### config.mk
export PLATFORM = ihp-sg13g2
export DESIGN_NAME = pad_in_debounce
export DESIGN_NICKNAME = d
export VERILOG_FILES = /design/src/rtl/pad_in_debounce.sv
export SDC_FILE = /design/constraint.sdc
export NUM_CORES = 1
export LEC_CHECK = 0
export BUFFER_PORTS_ARGS = -buffer_cell sg13g2_buf_2
export CAP_MARGIN = 10
export CELL_PAD_IN_SITES_DETAIL_PLACEMENT = 1
export CELL_PAD_IN_SITES_GLOBAL_PLACEMENT = 1
export CORE_AREA = 20 20 83 86
export DETAILED_ROUTE_END_ITERATION = 6
export DIE_AREA = 0 0 103 106
export HOLD_SLACK_MARGIN = 0.02
export PLACE_DENSITY = 0.52
export SLEW_MARGIN = 10
export SYNTH_ARGS = -nofsm -noshare
export SYNTH_HDL_FRONTEND = slang
export SYNTH_SLANG_ARGS = --single-unit
### constraint.sdc
create_clock -name C -period 0.8 [get_ports C]
set_input_delay 0.04 -clock C [delete_from_list [all_inputs] [get_ports C]]
set_output_delay 0.04 -clock C [all_outputs]
set_load 0.005 [all_outputs]
### src/rtl/pad_in_debounce.sv
// pad_in_debounce
//   Conditions an asynchronous pad input (IOB I output) for use by fabric logic.
//   The raw pad value goes through a synchroniser chain. The synchronised value
//   then has to differ from Q for DEBOUNCE consecutive CE-qualified cycles
//   before Q follows it. A clean level and one-cycle RISE/FALL pulses come out.
//   Place one instance per input pad, directly after the IOB/IBUF.
//
// Handshake/timing: there is no valid/ready handshake. PAD_I is sampled on
//   every rising edge of C. CE is a debounce tick: it only qualifies the
//   counter advance. Q, RISE, FALL and BUSY are all registered outputs.
//
// Ports
//   C      in   clock, rising edge
//   RD     in   asynchronous active-low reset
//   PAD_I  in   raw pad value, asynchronous to C
//   CE     in   debounce tick; the counter advances only when CE=1
//   Q      out  debounced level
//   RISE   out  one-cycle pulse, high in the first cycle Q reads 1
//   FALL   out  one-cycle pulse, high in the first cycle Q reads 0
//   BUSY   out  high while a candidate change is being counted; this is the
//               FSM state register itself (1 = COUNT), so it doubles as the
//               state debug view

module pad_in_debounce #(
    parameter int   SYNC_STAGES = 2,
    parameter int   DEBOUNCE    = 10,
    parameter logic RESET_LEVEL = 1'b0
) (
    input  logic C,
    input  logic RD,
    input  logic PAD_I,
    input  logic CE,
    output logic Q,
    output logic RISE,
    output logic FALL,
    output logic BUSY
);

    localparam int CW = $clog2(DEBOUNCE + 1);

    localparam logic [0:0] ST_IDLE  = 1'b0;
    localparam logic [0:0] ST_COUNT = 1'b1;

    logic [SYNC_STAGES-1:0] sync;
    logic                   s;
    logic [0:0]             state;
    logic [CW-1:0]          cnt;

    assign s    = sync[SYNC_STAGES-1];
    assign BUSY = (state == ST_COUNT);

    // The synchroniser runs every cycle, independent of CE. It reloads
    // RESET_LEVEL on reset so that release does not look like a pad edge.
    always_ff @(posedge C or negedge RD) begin
        if (!RD) begin
            sync <= {SYNC_STAGES{RESET_LEVEL}};
        end else begin
            sync <= {sync[SYNC_STAGES-2:0], PAD_I};
        end
    end

    // IDLE : s matches Q and cnt is 0.
    // COUNT: s differs from Q and cnt holds the number of qualifying ticks so far.
    // Any cycle where s matches Q again drops the candidate, whatever CE is.
    always_ff @(posedge C or negedge RD) begin
        if (!RD) begin
            state <= ST_IDLE;
            cnt   <= '0;
            Q     <= RESET_LEVEL;
            RISE  <= 1'b0;
            FALL  <= 1'b0;
        end else begin
            RISE <= 1'b0;
            FALL <= 1'b0;
            case (state)
                ST_IDLE: begin
                    if ((s != Q) && CE) begin
                        if (DEBOUNCE == 1) begin
                            // A single tick is enough: commit directly from IDLE.
                            Q    <= s;
                            RISE <= s;
                            FALL <= ~s;
                        end else begin
                            cnt   <= CW'(1);
                            state <= ST_COUNT;
                        end
                    end
                end
                ST_COUNT: begin
                    if (s == Q) begin
                        cnt   <= '0;
                        state <= ST_IDLE;
                    end else if (CE) begin
                        if (cnt == CW'(DEBOUNCE - 1)) begin
                            Q     <= s;
                            RISE  <= s;
                            FALL  <= ~s;
                            cnt   <= '0;
                            state <= ST_IDLE;
                        end else begin
                            cnt <= cnt + CW'(1);
                        end
                    end
                end
                default: begin
                    cnt   <= '0;
                    state <= ST_IDLE;
                end
            endcase
        end
    end

endmodule
# [Word-level counts from Yosys, hierarchy flattened]
# Cells that the tools add are included.
# Widths: inputs -> output; s select.
[totals] word_cells=36 ff_bits=10
[op_classes] n_eq_ne=5 reduce_logical=3 mux=18 n_bitwise=3 addsub=1
[ops] cell="$mux 4" n=4
[ops] cell="$mux 1" n=12
[ops] cell="$pmux 4 s2" n=1
[ops] cell="$add 4x1->4 const B" n=1
[ops] cell="$eq 4x4->1 const B" n=1
[ops] cell="$reduce_and 4->1" n=1
[ops] cell="$ne 3x2->1 const B" n=1
[ops] cell="$not 1->1" n=3
[ops] cell="$ne 2x2->1 const B" n=1
[ops] cell="$pmux 1 s2" n=1
[ops] cell="$reduce_and 2->1" n=1
[ops] cell="$eq 1x1->1" n=1
[ops] cell="$logic_and 1x1->1" n=1
[ops] cell="$ne 1x1->1" n=1

# [Longest topological paths before layout]
# Gate-level depths: netlist (run 1).
[depth] depth_word=5 depth_mapped=4 mapped_depth_nobuf=4

# [Worst setup path before layout (run 1)]
# No wires, ideal clock.
[synth_timing] path_type="register to register" start="reg cnt[0]" end="reg Q" path_slack_ns=-0.008 setup_ns=0.119 arrival_time_ns=0.689 period_less_slack_ns=0.808 stages_incl_launch_ff=5 path_cell_list="dfrbpq_1 -> nand2_2 -> nor2_2 -> nand4_1 -> mux2_1"
[synth_via] elab_chain_cells=2
[synth_rtl] element="start, declared" line_no="47" rtl="logic [CW-1:0] cnt;"
[synth_rtl] element="start signal, assigned" line_no="101" rtl="cnt <= cnt + CW'(1);"
[synth_rtl] element="$eq 4x4->1" line_no="94" rtl="if (cnt == CW'(DEBOUNCE - 1)) begin"
[synth_rtl] element="$reduce_and 4->1 (no source line)"
[synth_rtl] element="end signal, assigned" line_no="80" rtl="Q <= s;"
[synth_rtl] element="end signal, assigned" line_no="95" rtl="Q <= s;"
[synth_rtl] element="end, declared" line_no="33" rtl="output logic Q,"
# Every way passes these cells.
# A chain may end at the register's enable or synchronous reset.

# [Worst setup path after layout (run 1)]
# Ends and elaborated chain as after synthesis.

==> flow_metrics.py, run 1 <==
metrics = {
    "sta": {
        "layout_min_cycle_time_ns": 0.8034,
        "tightest_slew_ns": 0.1278,
        "drv_fanout": 0,
        "final.setup.tns_ns": -0.003366,
        "final.period_utilization": 1.004,
        "rsz0062_at_grt": "yes",
        "fin_hold_ws_ns": 0.05322,
        "hold_viol": 0,
        "slew_headroom": 0.9490,
        "worst_slack_ns": -0.003366,
        "drv_slew": 0,
        "setup_viol": 1,
        "fmax_mhz": 1245,
        "finalClockSkew_ns": 0.009006,
    },
    "setup_path": {
        "rr_worst_depth": 5,
        "crit_path_max_fanout": 4,
        "reg2reg_from": "cnt[0]$_DFFE_PN0P_",
        "setup.worst_path.end_class": "flip-flop",
        "ff2ff_setup_slack_ns": -0.003,
        "critPathKind": "reg -> reg",
        "setup.worst_path.start_class": "flip-flop",
        "critPathLaunch": "cnt[0]$_DFFE_PN0P_",
        "r2r-end": "Q$_DFFE_PN0P_",
        "critPathCapture": "Q$_DFFE_PN0P_",
        "arrival_ns": 0.85,
        "cp.required_ns": 0.84,
    },
    "hold_path": {
        "hold_path_class": "in -> async",
    },
    "synth": {
        "synthXorXnorAreaFrac": 0.03405,
        "yosysWarnings": 1,
        "synth_cell_type_count": 16,
        "synth_compound_area_frac": 0.1509,
        "synth_mux_area_frac": 0.04256,
        "synth_area_um2": 852.8,
        "synthCells": 48,
        "ys_seq_area_frac": 0.5746,
        "synth-seq-cells": 10,
        "avgSynthCellArea_um2": 17.77,
        "yosys-top-cells-area": "dfrbpq_1 (57%), o21ai_1 (8.5%), a22oi_1 (5.1%)",
        "synthesis.nets": 52,
        "yosysTopAreaCellShare": 0.5746,
        "yosys.area.top_type": "dfrbpq_1",
        "synthSimpleGateAreaFrac": 0.1660,
        "synth_comb_area_leader": "simple AND/OR/NAND/NOR gates",
    },
    "drt": {
        "drt-pass1-iter-count": 4,
        "wl_um": 1678,
        "wl_metal4_um": 30,
        "dr_total_vias": 425,
        "drt_iter0_drc": 20,
        "ant_nets": 0,
        "wl_per_cell_um": 22.08,
        "vias_per_cell": 5.592,
        "wl_metal2_um": 901,
        "route.metal3.wl_um": 745,
        "drc": 0,
    },
    "placement": {
        "dp.cells": 67,
        "dp_hpwl_um": 1246,
        "port_buffers": 7,
        "place_congestion": 0.4900,
    },
    "die": {
        "taps": 0,
        "rows": 16,
        "dieArea_um2": 10920,
        "ioPinCount": 8,
        "initial_utilization": 0.2260,
        "core_um2": 3774,
        "die_y_um": 106,
        "die_w_um": 103,
    },
    "layout": {
        "synthToLayoutAreaGrowth_pct": 31.06,
        "seqCellArea_um2": 500.8,
        "multiInputGateArea_um2": 346.6,
        "final_cells": 76,
        "nets": 82,
        "antennaDiodeCount": 0,
        "drive_above_1_share": 0.3289,
        "fillers": 280,
    },
    "clocking": {
        "cts.reportedPaths.clkPinSlew_ns": 0.06,
        "cts_sinks": 10,
        "cts_root_buf": "buf_2",
        "cts_buffers": 3,
        "clk_latency_ns": 0.16,
        "clock_path_buffers": 2,
        "cts_tree": "done",
        "htree_levels": 1,
    },
    "status": {
        "violations": "negative setup slack",
        "status": "finished, violations left",
    },
    "grt": {
        "grt.overflow.total": 0,
        "grt_util_all_layers": 0.02331,
        "grt_max_degree": 9,
        "grt_pass1_wl_um": 2642,
        "grt_pass1_vias": 444,
        "antenna_found_initial": 0,
    },
    "power": {
        "p_leak_uw": 0.1652,
        "power_uw": 1012,
        "vdd_ir_drop_max_uv": 5060,
        "powerDensity_nw_per_um2": 905.3,
    },
    "run": {
        "cap_violations": 0,
    },
}
metrics by stage:
| step | utilization | area, um2 | worst slack, ns |
|---|---|---|---|
| 3_3_place_gp | 0.2663 | 1005 | 0.01518 |
| 2_1_floorplan | - | 852.8 | 0.002987 |
| 6_report | 0.2962 | 1118 | -0.003366 |
| 3_5_place_dp | 0.2663 | 1005 | -0.007333 |
| 5_1_grt | 0.2962 | 1118 | -0.07028 |
| 4_1_cts | 0.2846 | 1074 | 0.0007153 |
flip-flops by register name, summed over array words and instances, names as in the netlist:
signal  cells
Q           1
FALL        1
BUSY        1
sync        2
cnt         4
RISE        1
synthesized netlist by cell type, drive strengths merged:
library cell / n
nand2b: 2
inv: 5
mux2: 2
nor2b: 3
dfrbpq: 10
nor3: 3
nand4: 1
a22oi: 4
a21o: 1
o21ai: 8
xnor2: 1
nand2: 4
xor2: 1
nor2: 3
cell type report:
type / count / area share
Sequential cell: 10 / 0.4481
Multi-Input combinational cell: 33 / 0.3101
Timing Repair Buffer: 25 / 0.1932
Clock buffer: 3 / 0.02435
Inverter: 5 / 0.02435
per-layer routing:
layer   up-vias  share of wire  track usage
Metal1      231              -            -
Metal2      184           0.54      0.05517
Metal3       10           0.44      0.04016
Metal4        0          0.018            0
Metal5        -              0            0
kinds of logic (layout without fill, tap and decap cells):
logic type                after synthesis  count (layout)
and+or+nand+nor                        16              16
xor gates and xnor gates                2               2
buffers and inverters                   5              33
muxes                                   2               2
DFF                                    10              10
AOI/OAI and AO/OA                      13              13
worst min path at each step:
stage,cells after the start,to,slack (ns)
finish,1,cnt[0]$_DFFE_PN0P_,0.05
global route,1,sync[0]$_DFF_PN0_,0.05
CTS,1,cnt[0]$_DFFE_PN0P_,0.05
detailed placement,1,sync[0]$_DFF_PN0_,0.13
global placement,1,sync[0]$_DFF_PN0_,0.13
floorplan,0,sync[0]$_DFF_PN0_,0.07
critical path, stage by stage, from the launching register on:
cell	delay [ns]
dfrbpq_2	0.21
nand2_2	0.06
nor2_2	0.06
nand4_1	0.11
buf_2	0.12
mux2_1	0.13
placed cells by master (no fill, tap or decap), types with 2 or more instances in the layout:
cell type,count
buf_1,13
a22oi_1,4
nor3_1,3
mux2_1,2
dfrbpq_1,4
buf_2,13
o21ai_1,8
dfrbpq_2,6
nand2b_1,2
inv_1,5
nor2_2,2
nor2b_1,3
nand2_2,3
what timing repair did:
| item | 4_1_cts | 5_1_grt |
|---|---|---|
| setup buffers | 1 | 4 |
| pin swaps | 2 | 5 |
| cloned | 0 | 0 |
| resized for setup | 6 | 4 |
| endpoints found under the setup margin | 6 | 7 |
| hold endpoints to repair | 1 | 0 |
| hold buffers | 1 | 0 |
power breakdown:
| part | switching, uW | internal, uW | total, uW |
|---|---|---|---|
| logic | 57.6 | 56.0 | 114 |
| clock network | 102 | 74.7 | 177 |
| registers | 14.6 | 706 | 721 |
Power figures use the tool's default switching activity.
==> run 2, diff against run 1 <==
--- a/config.mk
+++ b/config.mk
@@ -13,6 +13,7 @@
 export DETAILED_ROUTE_END_ITERATION = 6
 export DIE_AREA = 0 0 103 106
 export HOLD_SLACK_MARGIN = 0.02
+export MAX_ROUTING_LAYER = Metal4
 export PLACE_DENSITY = 0.52
 export SLEW_MARGIN = 10
 export SYNTH_ARGS = -nofsm -noshare
==> run 2 against run 1 <==
The flow still finishes with violations (negative setup slack). Final area did not move. Flip-flop and latch count is the same. Clock skew up 0.0013 ns. Wire length hardly changed. Die area did not move. First-iteration DRC count grew 30%. Core utilization is the same. Sequential power is essentially flat. Maximum frequency rose by 0.12%. Clock-buffer cell count is the same. Largest cell class unchanged. Largest power group unchanged.
==> flow_metrics.py, run 2 (same netlist as run 1, synthesis figures left out) <==
metrics = {
    "sta": {
        "drv_slew": 0,
        "layout_min_cycle_time_ns": 0.8024,
        "final.period_utilization": 1.003,
        "finalClockSkew_ns": 0.01031,
        "tightest_slew_ns": 0.1229,
        "fmax_mhz": 1246,
        "fin_hold_ws_ns": 0.05110,
        "setup_viol": 1,
        "hold_viol": 0,
        "slew_headroom": 0.9510,
        "worst_slack_ns": -0.002404,
        "rsz0062_at_grt": "yes",
        "drv_fanout": 0,
    },
    "die": {
        "ioPinCount": 8,
        "taps": 0,
        "die_w_um": 103,
        "rows": 16,
        "dieArea_um2": 10920,
        "core_um2": 3774,
        "die_y_um": 106,
        "initial_utilization": 0.2260,
    },
    "drt": {
        "wl_um": 1677,
        "route.metal3.wl_um": 742,
        "ant_nets": 0,
        "drt-pass1-iter-count": 4,
        "wl_metal4_um": 73,
        "wl_per_cell_um": 22.07,
        "wl_metal2_um": 861,
        "drt_iter0_drc": 26,
        "drc": 0,
        "vias_per_cell": 5.579,
        "dr_total_vias": 424,
    },
    "placement": {
        "dp.cells": 67,
        "dp_hpwl_um": 1246,
        "place_congestion": 0.6033,
        "port_buffers": 7,
        "pre_cts_slack_ns": -0.007333,
    },
    "layout": {
        "top_register": "cnt",
        "layout_common_cells": "buf_2 (13), buf_1 (13), o21ai_1 (8), dfrbpq_2 (6), inv_1 (5)",
        "nets": 82,
        "drive_above_1_share": 0.3289,
        "reg_top3": "cnt: 4 flops, sync: 2 flops",
        "final_cells": 76,
        "antennaDiodeCount": 0,
        "synthToLayoutAreaGrowth_pct": 31.06,
        "largest_register_ff_count": 4,
        "fillers": 280,
    },
    "grt": {
        "antenna_found_initial": 0,
        "grt_max_degree": 9,
        "grt.overflow.total": 0,
        "grt_pass1_vias": 446,
        "grt_util_all_layers": 0.03316,
        "grt_pass1_wl_um": 2656,
    },
    "clocking": {
        "cts.reportedPaths.clkPinSlew_ns": 0.06,
        "cts_buffers": 3,
        "cts_root_buf": "buf_2",
        "cts_tree": "done",
        "cts_sinks": 10,
        "clock_path_buffers": 2,
        "htree_levels": 1,
        "clk_latency_ns": 0.16,
    },
    "setup_path": {
        "ff2ff_setup_slack_ns": -0.002,
        "setup.worst_path.start_class": "flip-flop",
        "arrival_ns": 0.85,
        "setup.worst_path.end_class": "flip-flop",
        "crit_family": "simple AND/OR/NAND/NOR gates",
        "cp.required_ns": 0.84,
        "cp_num_buf_inv": 1,
        "cpMaxStageDelayCell": "dfrbpq_2",
        "worstPathCellList": "nand2_2 > nor2_2 > nand4_1 > buf_2 > mux2_1",
        "critPathKind": "reg -> reg",
        "crit_path_max_fanout": 4,
        "rr_worst_depth": 5,
        "reg2reg_from": "cnt[0]$_DFFE_PN0P_",
        "critPathMaxStageDelay_ns": 0.21,
        "r2r-end": "Q$_DFFE_PN0P_",
    },
    "run": {
        "cap_violations": 0,
    },
    "power": {
        "vdd_ir_drop_max_uv": 5057,
        "p_leak_uw": 0.1652,
        "powerDensity_nw_per_um2": 906.5,
    },
    "status": {
        "status": "finished, violations left",
        "violations": "negative setup slack",
    },
    "hold_path": {
        "hold_path_class": "in -> async",
    },
}
## run 2: cell counts in the layout (fill, tap and decap cells not counted)
Identical to the previous run, type by type.
## run 2: per-layer routing
metal / track usage / share of wire
Metal5: - / 0
Metal4: 0 / 0.044
Metal2: 0.05655 / 0.51
Metal3: 0.04016 / 0.44
## run 2: repair_timing
item / in CTS / in global routing
cloned: 0 / 0
setup endpoints to repair: 6 / 7
hold buffers: 1 / 0
hold endpoints to repair: 1 / 0
setup buffers: 1 / 4
pin swaps: 2 / 5
gates resized for setup: 6 / 4
## run 2: cell type report
cell class	instances	area (um2)	share of cell area
Sequential cell	10	500.8	0.4481
Clock buffer	3	27.22	0.02435
Inverter	5	27.22	0.02435
Timing Repair Buffer	25	215.9	0.1932
Multi-Input combinational cell	33	346.6	0.3101
## run 2: through the flow
stage / power (uW) / area, um2 / utilization / setup TNS [ns]
floorplan: 774.7 / 852.8 / - / 0
global placement: 828.4 / 1005 / 0.2663 / 0
detailed placement: 828.5 / 1005 / 0.2663 / -0.007333
CTS: 1014 / 1074 / 0.2846 / 0
global route: 1054 / 1118 / 0.2962 / -0.2825
finish: 1013 / 1118 / 0.2962 / -0.002404
## run 2: power by group
part	internal [uW]	switching [uW]
logic	56.0	57.3
registers	706	14.6
clock network	74.7	104
total	837	176
## run 2: how the worst max path moves through the flow
stage / startpoint / end / slack (ns) / cells past startpoint
6_report: cnt[0]$_DFFE_PN0P_ / Q$_DFFE_PN0P_ / -0.002 / 5
5_1_grt: cnt[0]$_DFFE_PN0P_ / Q$_DFFE_PN0P_ / -0.07 / 5
4_1_cts: cnt[2]$_DFFE_PN0P_ / Q$_DFFE_PN0P_ / 0.0007 / 4
3_5_place_dp: cnt[0]$_DFFE_PN0P_ / Q$_DFFE_PN0P_ / -0.007 / 5
3_3_place_gp: Q$_DFFE_PN0P_ / cnt[1]$_DFFE_PN0P_ / 0.02 / 4
2_1_floorplan: cnt[0]$_DFFE_PN0P_ / Q$_DFFE_PN0P_ / 0.003 / 4
